==> src/rtl/uart_tx_buffer_pkg.sv <==
// Shared constants for the buffered UART transmitter: MMIO addresses,
// enable levels and the transmit FSM state encoding.
package uart_tx_buffer_pkg;

    localparam logic [31:0] UART_ADDR        = 32'h1000_0000;
    localparam logic [31:0] UART_STATUS_ADDR = 32'h1000_0004;

    localparam logic ENABLE  = 1'b1;
    localparam logic DISABLE = 1'b0;

    typedef enum logic [1:0] {
        UTX_IDLE  = 2'd0,
        UTX_START = 2'd1,
        UTX_DATA  = 2'd2,
        UTX_STOP  = 2'd3
    } utx_state_t;

endpackage

==> src/rtl/uart_tx_buffer_sync_fifo.sv <==
// Synchronous FIFO with registered show-ahead output: o_dout always holds
// the current head, so a pop and a use of the head can share a cycle.
module sync_fifo #(
    parameter int  WIDTH = 8,
    parameter int  DEPTH = 16,
    localparam int AW    = $clog2(DEPTH),
    localparam int CW    = $clog2(DEPTH + 1)
) (
    input  logic             clk,
    input  logic             rst_n,
    input  logic             i_push,
    input  logic             i_pop,
    input  logic [WIDTH-1:0] i_din,
    output logic [WIDTH-1:0] o_dout,
    output logic [CW-1:0]    o_count,
    output logic             o_full,
    output logic             o_empty
);

    logic [WIDTH-1:0] r_mem [DEPTH];
    logic [WIDTH-1:0] r_dout;
    logic [AW-1:0]    r_wr_ptr;
    logic [AW-1:0]    r_rd_ptr;
    logic [AW-1:0]    w_rd_ptr_next;
    logic [CW-1:0]    r_count;
    logic [CW-1:0]    w_count_next;
    logic             r_full;
    logic             r_empty;
    logic             w_push_ok;
    logic             w_pop_ok;

    assign w_push_ok     = i_push && !r_full;
    assign w_pop_ok      = i_pop && !r_empty;
    assign w_rd_ptr_next = r_rd_ptr + AW'(w_pop_ok);

    always_comb begin
        w_count_next = r_count;
        if (w_push_ok && !w_pop_ok) begin
            w_count_next = r_count + CW'(1);
        end else if (!w_push_ok && w_pop_ok) begin
            w_count_next = r_count - CW'(1);
        end
    end

    always_ff @(posedge clk or negedge rst_n) begin
        if (!rst_n) begin
            r_wr_ptr <= '0;
            r_rd_ptr <= '0;
            r_count  <= '0;
            r_full   <= 1'b0;
            r_empty  <= 1'b1;
        end else begin
            r_rd_ptr <= w_rd_ptr_next;
            if (w_push_ok) begin
                r_wr_ptr <= r_wr_ptr + AW'(1);
            end
            r_count <= w_count_next;
            r_full  <= (w_count_next == CW'(DEPTH));
            r_empty <= (w_count_next == '0);
        end
    end

    // A write landing on the next head slot must bypass the array read.
    always_ff @(posedge clk) begin
        if (w_push_ok) begin
            r_mem[r_wr_ptr] <= i_din;
        end
        if (w_push_ok && (r_wr_ptr == w_rd_ptr_next)) begin
            r_dout <= i_din;
        end else begin
            r_dout <= r_mem[w_rd_ptr_next];
        end
    end

    assign o_dout  = r_dout;
    assign o_count = r_count;
    assign o_full  = r_full;
    assign o_empty = r_empty;

endmodule

==> src/rtl/uart_tx_buffer.sv <==
// Buffered 8N1 UART transmitter: MMIO byte stores queue in a FIFO and are
// shifted out LSB first; status outputs expose fill level and overflow.
module uart_tx_buffer
    import uart_tx_buffer_pkg::*;
#(
    parameter int  CLKS_PER_BIT = 868,
    parameter int  DEPTH        = 16,
    localparam int CW           = $clog2(DEPTH + 1),
    localparam int TW           = $clog2(CLKS_PER_BIT)
) (
    input  logic          i_clk,
    input  logic          i_rst_n,
    input  logic          i_wr_en,
    input  logic [7:0]    i_wr_data,
    input  logic          i_ovf_clr,
    output logic          o_uart_tx,
    output logic          o_full,
    output logic          o_empty,
    output logic [CW-1:0] o_count,
    output logic          o_busy,
    output logic          o_overflow
);

    utx_state_t    r_state;
    logic [TW-1:0] r_clk_cnt;
    logic [2:0]    r_bit_idx;
    logic [7:0]    r_shift;
    logic          r_tx;
    logic          r_busy;
    logic          r_overflow;

    logic [7:0]    w_head;
    logic          w_full;
    logic          w_empty;
    logic          w_bit_end;
    logic          w_pop;
    logic          w_push_ok;

    assign w_bit_end = (r_clk_cnt == TW'(CLKS_PER_BIT - 1));
    assign w_pop     = ((r_state == UTX_IDLE) || ((r_state == UTX_STOP) && w_bit_end)) && !w_empty;
    assign w_push_ok = i_wr_en && !w_full;

    sync_fifo #(
        .WIDTH (8),
        .DEPTH (DEPTH)
    ) u_fifo (
        .clk     (i_clk),
        .rst_n   (i_rst_n),
        .i_push  (i_wr_en),
        .i_pop   (w_pop),
        .i_din   (i_wr_data),
        .o_dout  (w_head),
        .o_count (o_count),
        .o_full  (w_full),
        .o_empty (w_empty)
    );

    // Busy looks one cycle ahead so it is registered yet tracks the frame exactly.
    always_ff @(posedge i_clk or negedge i_rst_n) begin
        if (!i_rst_n) begin
            r_state   <= UTX_IDLE;
            r_clk_cnt <= '0;
            r_bit_idx <= '0;
            r_shift   <= '0;
            r_tx      <= 1'b1;
            r_busy    <= DISABLE;
        end else begin
            case (r_state)
                UTX_IDLE: begin
                    r_tx   <= 1'b1;
                    r_busy <= !w_empty || w_push_ok;
                    if (!w_empty) begin
                        r_shift   <= w_head;
                        r_bit_idx <= '0;
                        r_clk_cnt <= '0;
                        r_tx      <= 1'b0;
                        r_state   <= UTX_START;
                    end
                end
                UTX_START: begin
                    r_busy <= ENABLE;
                    if (w_bit_end) begin
                        r_clk_cnt <= '0;
                        r_tx      <= r_shift[0];
                        r_state   <= UTX_DATA;
                    end else begin
                        r_clk_cnt <= r_clk_cnt + TW'(1);
                    end
                end
                UTX_DATA: begin
                    r_busy <= ENABLE;
                    if (w_bit_end) begin
                        r_clk_cnt <= '0;
                        if (r_bit_idx == 3'd7) begin
                            r_tx    <= 1'b1;
                            r_state <= UTX_STOP;
                        end else begin
                            r_bit_idx <= r_bit_idx + 3'd1;
                            r_shift   <= {1'b0, r_shift[7:1]};
                            r_tx      <= r_shift[1];
                        end
                    end else begin
                        r_clk_cnt <= r_clk_cnt + TW'(1);
                    end
                end
                UTX_STOP: begin
                    if (w_bit_end) begin
                        r_clk_cnt <= '0;
                        if (!w_empty) begin
                            r_shift   <= w_head;
                            r_bit_idx <= '0;
                            r_tx      <= 1'b0;
                            r_busy    <= ENABLE;
                            r_state   <= UTX_START;
                        end else begin
                            r_tx    <= 1'b1;
                            r_busy  <= w_push_ok;
                            r_state <= UTX_IDLE;
                        end
                    end else begin
                        r_clk_cnt <= r_clk_cnt + TW'(1);
                        r_busy    <= ENABLE;
                    end
                end
                default: begin
                    r_state <= UTX_IDLE;
                    r_tx    <= 1'b1;
                end
            endcase
        end
    end

    // A dropped write takes priority over a clear in the same cycle.
    always_ff @(posedge i_clk or negedge i_rst_n) begin
        if (!i_rst_n) begin
            r_overflow <= DISABLE;
        end else if (i_wr_en && w_full) begin
            r_overflow <= ENABLE;
        end else if (i_ovf_clr) begin
            r_overflow <= DISABLE;
        end
    end

    assign o_uart_tx  = r_tx;
    assign o_full     = w_full;
    assign o_empty    = w_empty;
    assign o_busy     = r_busy;
    assign o_overflow = r_overflow;

endmodule

==> config.mk <==
export PLATFORM = ihp-sg13g2
export DESIGN_NAME = uart_tx_buffer
export DESIGN_NICKNAME = d
export VERILOG_FILES = /design/src/rtl/uart_tx_buffer_pkg.sv /design/src/rtl/uart_tx_buffer_sync_fifo.sv /design/src/rtl/uart_tx_buffer.sv
export SDC_FILE = /design/constraint.sdc
export NUM_CORES = 1
export LEC_CHECK = 0
export BUFFER_PORTS_ARGS = -buffer_cell sg13g2_buf_4
export CAP_MARGIN = 40
export CORE_MARGIN = 20
export CORE_UTILIZATION = 66
export DETAILED_ROUTE_END_ITERATION = 10
export GPL_TIMING_DRIVEN = 0
export HOLD_SLACK_MARGIN = 0.08
export PLACE_DENSITY = 0.95
export REMOVE_ABC_BUFFERS = 1
export SLEW_MARGIN = 20
export SYNTH_ARGS = -nofsm -noshare
export SYNTH_HDL_FRONTEND = slang
export SYNTH_HIERARCHICAL = 1
export SYNTH_SLANG_ARGS = --single-unit
==> constraint.sdc <==
create_clock -name i_clk -period 4 [get_ports i_clk]
set_clock_uncertainty 0.2 [all_clocks]
set_input_delay 1 -clock i_clk [delete_from_list [all_inputs] [get_ports i_clk]]
set_output_delay 1 -clock i_clk [all_outputs]
set_load 0.1 [all_outputs]
Word level (Yosys, flattened, before mapping)
Memories as Yosys holds them, arrays and structs flattened. A register that Yosys moved wholly into a read port is not among the register bits.
Index checks and enable logic that the tools add are counted.
{"block": "op_classes", "n_eq_ne": 12, "bitwise": 0, "n_div": 0, "n_mux": 35, "add_sub_neg": 6, "n_reduce_logical": 22, "n_shift": 0, "n_mul": 0, "n_lt_le_gt_ge": 0}
{"op": "two-way mux 8 bit", "n": 4}
{"op": "case mux 8 bit (3 select lines)", "n": 1}
{"op": "two-way mux 10 bit", "n": 2}
{"op": "case mux 10 bit (2 select lines)", "n": 1}
{"op": "two-way mux 1 bit", "n": 12}
{"op": "two-way mux 3 bit", "n": 4}
{"op": "inequality test 2 bit (second input constant)", "n": 6}
{"op": "adder 10 x 1 -> 10 bit (second input constant)", "n": 1}
{"op": "equality test 10 bit (second input constant)", "n": 1}
{"op": "two-way mux 2 bit", "n": 5}
{"op": "two-way mux 5 bit", "n": 2}
{"op": "case mux 3 bit (3 select lines)", "n": 1}
{"op": "case mux 2 bit (4 select lines)", "n": 1}
{"op": "logical AND 1 bit", "n": 7}
{"op": "adder 5 x 1 -> 5 bit (second input constant)", "n": 1}
{"op": "equality test 5 bit (second input constant)", "n": 1}
{"op": "logical NOT 5 bit", "n": 1}
{"op": "AND reduction 5 bit", "n": 1}
{"op": "subtractor 5 x 1 -> 5 bit (second input constant)", "n": 1}
{"op": "adder 4 x 1 -> 4 bit", "n": 1}
{"op": "adder 4 x 1 -> 4 bit (second input constant)", "n": 1}
{"op": "equality test 2 bit (second input constant)", "n": 2}
{"op": "logical NOT 1 bit", "n": 4}
{"op": "case mux 1 bit (4 select lines)", "n": 1}
{"op": "other kinds (12)", "n": 13}
{"block": "totals", "mem_count": 1, "rom_bits": 0, "input_bits": 12, "wordCells": 88, "reg_bits": 41, "latchBits": 0, "ramBits": 128}
{"name": "u_fifo.r_mem", "depth": 16, "width": 8, "read_ports": 1, "rd_ports_with_merged_regs": 1, "wr": 1, "line_no": "uart_tx_buffer_sync_fifo.sv:20", "text": "logic [WIDTH-1:0] r_mem [DEPTH];"}

Depth between registers and ports, before layout
Gate-level depths: netlist of run 1.
{"block": "logic_depth", "ltp_word": 9, "mapped_depth": 12, "mapped_depth_nobuf": 10}

Cells and area by module
Netlist of run 1, hierarchy kept.
{"mod": "sync_fifo", "cells_each": 456, "n_inst": 1, "area_each_um2": 12243.0}
{"mod": "uart_tx_buffer", "cells_each": 145, "n_inst": 1, "area_each_um2": 2594.5}

Worst setup path before layout of run 1
OpenSTA, ideal clock, no wires.
{"block": "synth_path", "path_type": "in2reg", "from": "input port i_wr_en", "to": "memory u_fifo.r_mem[7][7]", "setup_slack_ns": 1.942, "cell_stages": 7, "setup_ns": 0.122, "required_ns": 3.678, "arrival_ns": 1.736, "path_buffers": 3, "cell_sequence": "nor2b_2 buf_4 nand3_1 buf_2 nor2_1 buf_4 mux2_1"}
{"block": "synth_between", "elab_chain_cells": 3}
{"item": "start, declared", "line_no": "uart_tx_buffer.sv:13", "text": "input logic i_wr_en,"}
{"item": "logical AND 1 bit", "line_no": "uart_tx_buffer_sync_fifo.sv:32", "text": "assign w_push_ok = i_push && !r_full;"}
{"item": "two-way mux 1 bit", "line_no": "uart_tx_buffer_sync_fifo.sv:65", "text": "if (w_push_ok) begin"}
{"item": "two-way mux 1 bit (not written as such)", "line_no": "uart_tx_buffer_sync_fifo.sv:66", "text": "r_mem[r_wr_ptr] <= i_din;"}
{"item": "end, declared", "line_no": "uart_tx_buffer_sync_fifo.sv:20"}
No other way between the ends.

Final worst setup path of run 1
{"block": "layout_path", "from": "input port i_wr_en", "to": "memory u_fifo.r_mem[8][1]"}
The elaborated chain is that of the path after synthesis.

==> results of run 1 <==
state kept, by name, indices dropped and copies added (netlist names), named ones only:
signal	flops
u_fifo/o_full	1
o_overflow	1
o_busy	1
u_fifo/r_rd_ptr	4
u_fifo/o_count	5
u_fifo/r_mem	128
o_uart_tx	1
r_state	2
r_clk_cnt	10
u_fifo/r_wr_ptr	4
u_fifo/o_empty	1
r_bit_idx	3
r_shift	8
worst max-delay path, cell delays in order:
cell and delay, ns:
buf_4 0.08, nand2b_1 0.29, nor4_1 1.07, mux2_1 0.35
per-layer routing:
layer,vias to the layer above,global-route usage
Metal1,2599,-
Metal2,2679,0.284
Metal3,286,0.144
Metal4,0,0.00519
Metal5,-,0
worst paths after layout:
kind	start	to	slack (ns)	cells past startpoint
min in group asynchronous	i_rst_n	r_clk_cnt[7]$_DFFE_PN0P_	0.78	2
hold reg to reg	o_uart_tx$_DFFE_PN1P_	o_uart_tx$_DFFE_PN1P_	0.1	2
hold / removal	o_uart_tx$_DFFE_PN1P_	o_uart_tx$_DFFE_PN1P_	0.1	2
setup reg to reg	u_fifo/o_full$_DFF_PN0_	u_fifo/r_mem[8][1]$_DFFE_PP_	1.70	3
setup / recovery	i_wr_en	u_fifo/r_mem[8][1]$_DFFE_PP_	1.25	4
max in group asynchronous	i_rst_n	u_fifo/r_rd_ptr[3]$_DFF_PN0_	2.12	4
layout make-up:
cell class                 instances  area, um^2
fill                             637        4160
multi-input combinational        356        5660
sequential                       173        8480
clock inverter                    13        70.8
timing repair buffer              63         610
tie                              132         958
inverter                          14        78.0
clock buffer                      49        1500
cell families after synthesis:
family                 count (synthesis)
other                                  1
flip-flops                           173
buffers and inverters                 71
multiplexers                         179
AO/OA/AOI/OAI                         57
XOR/XNOR                              14
AND/OR/NAND/NOR                      106
stage by stage:
| step | worst slack (ns) | instance area, um^2 | utilization | hold WS, ns | total power [uW] |
|---|---|---|---|---|---|
| after global placement | 1.09 | 15500 | 0.719 | 0.0742 | 5370 |
| after floorplan | 1.66 | 15200 | - | 0.0591 | 5010 |
| after global routing | 1.29 | 17400 | 0.807 | 0.117 | 7530 |
| final | 1.25 | 17400 | 0.807 | 0.0961 | 7290 |
| after CTS | 1.35 | 17400 | 0.807 | 0.103 | 7270 |
| after detailed placement | 1.04 | 15800 | 0.734 | 0.0880 | 5430 |
cell usage in the layout, fill, tap and decap left out, types with 2 or more instances in the layout:
cell      instances
xnor2_1          11
a21oi_1           9
buf_16           16
nor2_1           24
xor2_1            3
nand3b_1          3
o21ai_1          20
and4_1            3
nor2_2            2
nand4_1           4
nand3_1          10
mux4_1           32
a221oi_1          3
a21o_1            6
buf_4            21
nand2b_1          4
buf_8            33
or3_1             6
nand2_1          22
inv_1            26
tiehi           132
or3_2             2
and2_1            5
nor2b_1           6
dfrbpq_1        173
mux2_1          146
a22oi_1          18
or2_1             3
nor4_1            5
buf_1            42
nor3_1            3
power by group through the flow:
stage	registers, uW	clock network (uW)	logic (uW)
floorplan	3810	0	1200
global placement	3810	0	1560
detailed placement	3750	0	1680
CTS	3760	1770	1740
global route	3820	1850	1860
finish	3760	1770	1750
==> impl_metrics.json, run 1 <==
{
  "seq_power_share": 0.516,
  "finish.cell_count_without_fillers": 800,
  "synth-seq-cells": 173,
  "grt_antenna_before_repair": 0,
  "cts_hold_repair.buffers": 0,
  "ys.warnings.count": 4,
  "floorplan.core_area_um2": 21500,
  "final_period_minus_worst_setup_slack_ns": 2.75,
  "synth_comb_area_leader": "multiplexers",
  "fin_setup_tns_ns": 0,
  "finish_stage_setup_viols": 0,
  "route.detailed.vias_per_inst": 6.96,
  "globalRouteOverflowTotal": 0,
  "yosys.area.top_type": "dfrbpq_1",
  "std_cell_rows": 38,
  "maxCapViolCount": 0,
  "run_status": "complete, but fails checks",
  "worstPathArrival_ns": 2.79,
  "syn_std_cell_area_um2": 14800,
  "clk_latency_ns": 0.37,
  "routed-wl-metal4_um": 1890,
  "remaining_drcs": 0,
  "antenna-diode-count": 0,
  "place.port_buffers": 21,
  "clock_pin_slew_of_the_registers_on_the_worst_case_setup_and_hold_paths_ns": 0.03,
  "net-switching-power_uw": 1710,
  "drv_fanout": 1,
  "well_tap_count": 0,
  "cts.sink_count": 173,
  "initial_utilization": 0.690,
  "cts_repair_resize_count": 0,
  "synth_compound_gate_area_share": 0.0399,
  "ctsHtreeMaxLevel": 5,
  "critical_path.max_fanout": 8,
  "die_h_um": 190,
  "power_per_cell_area_nw_per_um2": 420,
  "totalWireLength_um": 27800,
  "post-synth-top-area-fraction": 0.571,
  "critical_path_class": "input port to flop",
  "die_x_um": 190,
  "peakVddDrop_uv": 3540,
  "vias": 5564,
  "synthMostInstantiatedCell": "dfrbpq_1",
  "p_int_uw": 5580,
  "numPlacedInstances": 738,
  "post_synth_inst_count": 601,
  "grt_max_degree": 17,
  "power.switching_fraction": 0.235,
  "violations": "fanout limit",
  "post_synth_num_cell_types": 38,
  "tritoncts.num_buffers": 49,
  "slew_violations": 0,
  "top_level_ports": 22,
  "area.growth.synth_to_final_pct": 17.0,
  "first_pass_iters": 5,
  "share_clk_of_total_power": 0.243,
  "max_freq_ghz": 0.364,
  "die_area_um2": 36100,
  "hold_class": "flop to flop",
  "worst_pin_slew_ns": 1.25,
  "antenna_violating_nets_post_route": 0,
  "drive_gt1_frac": 0.100,
  "detailed_place_hpwl_um": 17900,
  "synth_xor_xnor_area_share": 0.0137,
  "critPathLaunchType": "input port",
  "routedWlPerCell_um": 34.8,
  "wire_length_of_the_first_global_routing_pass_um": 42700,
  "setup_repair_after_global_routing_missed_its_margin": "no",
  "yosys-top-cells-area": "dfrbpq_1 57%, mux2_1 18%, mux4_1 8.2%",
  "category_of_the_worst_setup_path_capture_point": "flop",
  "timing.final.crit_share": 0.686,
  "synth_simple_gate_area_frac": 0.0657,
  "postCtsSetupBuffers": 0,
  "worst_ep_required_time_ns": 4.04,
  "cts.path.max_buffers": 3,
  "route.layer.metal2.wl_um": 15000,
  "via_count_of_the_first_global_routing_pass": 5736,
  "cts_tree": "done",
  "leak_uw": 0.419,
  "dr.max_layer_used": "Metal4",
  "drt_iter0_markers": 386,
  "finalWeightedCongestion": 0.475,
  "synth.area.mux_share": 0.262,
  "hold_viol": 0,
  "power_frac_comb": 0.240,
  "synth_top_cells_by_count": "173 x dfrbpq_1, 146 x mux2_1, 32 x mux4_1",
  "slew_headroom": 0.500,
  "synth_flop_cell": "dfrbpq_1",
  "syn_area_per_cell_um2": 24.7,
  "dr_wl_metal3_um": 11000,
  "grt_use_total": 0.104,
  "finish.net_count": 801,
  "clock_tree.root_cell": "buf_8",
  "synth_seq_area_share": 0.571
}
No activity file was read; power rests on OpenSTA's default activity.
==> inputs of run 2 (changes only) <==
CORE_UTILIZATION = 55   (was 66)
PLACE_DENSITY = 0.87   (was 0.95)
clock period = 2.2 ns   (was 4 ns; I/O delays follow)
==> run 2 against run 1 <==
  * The run still ends with fanout limit unresolved
  * Register-to-register slack got worse by 1.6 ns
  * Final area rose by 0.51%
  * Flip-flop and latch count did not move
  * Global-route usage fell by 1.9 points
  * Combinational power rose by 80%
  * First-iteration DRC count fell by 33%
  * Sequential power rose by 81%
  * Sequential share of layout area fell by 0.23 points
  * Routed wire length fell by 4.5%
  * Largest power group unchanged
  * Highest routed layer is now Metal5
==> impl_metrics.json, run 2 (same netlist as run 1, synthesis figures left out) <==
{
  "power_per_cell_area_nw_per_um2": 755,
  "reg2reg_setup_slack_ns": 0.07,
  "drv_fanout": 1,
  "die_h_um": 204,
  "power_frac_comb": 0.239,
  "worstPathArrival_ns": 2.17,
  "timing.final.crit_share": 0.968,
  "finish.cell_count_without_fillers": 803,
  "power.switching_fraction": 0.230,
  "leak_uw": 0.682,
  "well_tap_count": 0,
  "worst_slack_ns": 0.0702,
  "wire_length_of_the_first_global_routing_pass_um": 40600,
  "biggestRegsByFlops": "u_fifo/r_mem (128), r_clk_cnt (10), r_shift (8)",
  "drive_gt1_frac": 0.115,
  "violations": "fanout limit",
  "share_of_the_core_filled_with_cells": 0.671,
  "critical_path.max_fanout": 8,
  "place.port_buffers": 21,
  "worst_pin_slew_ns": 0.799,
  "route.detailed.vias_per_inst": 6.67,
  "remaining_drcs": 0,
  "worst_ep_required_time_ns": 2.24,
  "final_period_minus_worst_setup_slack_ns": 2.13,
  "maxCapViolCount": 0,
  "top_level_ports": 22,
  "antenna-diode-count": 0,
  "cts.path.max_buffers": 3,
  "peakVddDrop_uv": 5200,
  "initial_utilization": 0.571,
  "routedWlPerCell_um": 33.1,
  "finish_stage_setup_viols": 0,
  "slew_violations": 0,
  "grt_use_total": 0.0850,
  "vias": 5360,
  "net-switching-power_uw": 3020,
  "fin_setup_tns_ns": 0,
  "numPlacedInstances": 738,
  "floorplan.core_area_um2": 26000,
  "area.growth.synth_to_final_pct": 17.6,
  "finalWeightedCongestion": 0.464,
  "largest_register_ff_count": 128,
  "via_count_of_the_first_global_routing_pass": 5592,
  "p_int_uw": 10100,
  "most_flop_heavy_register": "u_fifo/r_mem",
  "pre_cts_slack_ns": -0.403,
  "first_pass_iters": 4,
  "grt_antenna_before_repair": 0,
  "clk_latency_ns": 0.37,
  "cts_tree": "done",
  "share_clk_of_total_power": 0.244,
  "category_of_the_worst_setup_path_capture_point": "flop",
  "globalRouteOverflowTotal": 0,
  "die_x_um": 204,
  "tritoncts.num_buffers": 49,
  "cts.sink_count": 173,
  "seq_power_share": 0.517,
  "die_area_um2": 41700,
  "critical_path_class": "flop to flop",
  "run_status": "complete, but fails checks",
  "layout_common_cells": "171 x dfrbpq_1, 146 x mux2_1, 132 x tiehi",
  "detailed_place_hpwl_um": 17500,
  "hold_viol": 0,
  "totalWireLength_um": 26600,
  "std_cell_rows": 42,
  "hold_class": "flop to flop",
  "grt_max_degree": 17,
  "slew_headroom": 0.681,
  "clock_pin_slew_of_the_registers_on_the_worst_case_setup_and_hold_paths_ns": 0.03,
  "critPathLaunchType": "flop",
  "ctsHtreeMaxLevel": 5,
  "clock_tree.root_cell": "buf_8",
  "drt_iter0_markers": 259,
  "antenna_violating_nets_post_route": 0,
  "cts_hold_repair.buffers": 0,
  "final_common_cell": "dfrbpq_1",
  "max_freq_ghz": 0.470,
  "finish.net_count": 804
}
==> run 2: final cells by class <==
cell class              count  area [um^2]
clock buffers              49         1500
repair buffers             66          646
tie cells                 132          958
inverters                  14         78.0
flip-flops and latches    173         8480
fillers                  1036         8540
clock inverters            13         70.8
multi-input cells         356         5710
==> run 2: per-layer routing <==
metal | wire, um | global-route usage | vias to the layer above
Metal1 | - | - | 2607
Metal2 | 14100 | 0.219 | 2527
Metal3 | 11000 | 0.127 | 224
Metal4 | 1430 | 0.00475 | 2
Metal5 | 9 | 0 | -
==> run 2: path summary, 6_finish.rpt <==
path,start,endpoint,cells past startpoint
max,r_clk_cnt[6]$_DFFE_PN0P_,u_fifo/o_count[3]$_DFF_PN0_,11
min,o_uart_tx$_DFFE_PN1P_,o_uart_tx$_DFFE_PN1P_,2
max reg2reg,r_clk_cnt[6]$_DFFE_PN0P_,u_fifo/o_count[3]$_DFF_PN0_,11
min reg2reg,o_uart_tx$_DFFE_PN1P_,o_uart_tx$_DFFE_PN1P_,2
max in group asynchronous,i_rst_n,r_shift[2]$_DFFE_PN0P_,3
min in group asynchronous,i_rst_n,r_shift[7]$_DFFE_PN0P_,2
==> run 2: worst max-delay path, stage by stage, from the launching register on <==
cell and delay [ns]:
dfrbpq_1 0.22, and4_1 0.20, and4_1 0.19, buf_4 0.14
nand3_1 0.19, a21oi_2 0.12, and2_2 0.16, nand3b_1 0.12
buf_1 0.11, or3_2 0.17, o21ai_1 0.06, xor2_1 0.12
==> run 2: power groups by stage <==
stage	Sequential (uW)	Combinational, uW	Clock, uW
floorplan	6930	2180	0
global placement	6930	2870	0
detailed placement	6800	3060	0
CTS	6800	3130	3210
global route	6910	3360	3360
finish	6810	3150	3210
==> run 2: repair_timing <==
action,CTS,global route
resized for setup,7,6
pin swaps,0,1
setup buffers,0,3
endpoints found under the setup margin,20,13
==> run 2: per-stage QoR <==
stage / hold slack, ns / total power (uW) / instance area, um^2
6_report: 0.0953 / 13200 / 17400
5_1_grt: 0.112 / 13600 / 17400
4_1_cts: 0.0960 / 13100 / 17400
3_5_place_dp: 0.0807 / 9860 / 15800
3_3_place_gp: 0.0786 / 9800 / 15500
2_1_floorplan: 0.0591 / 9110 / 15200
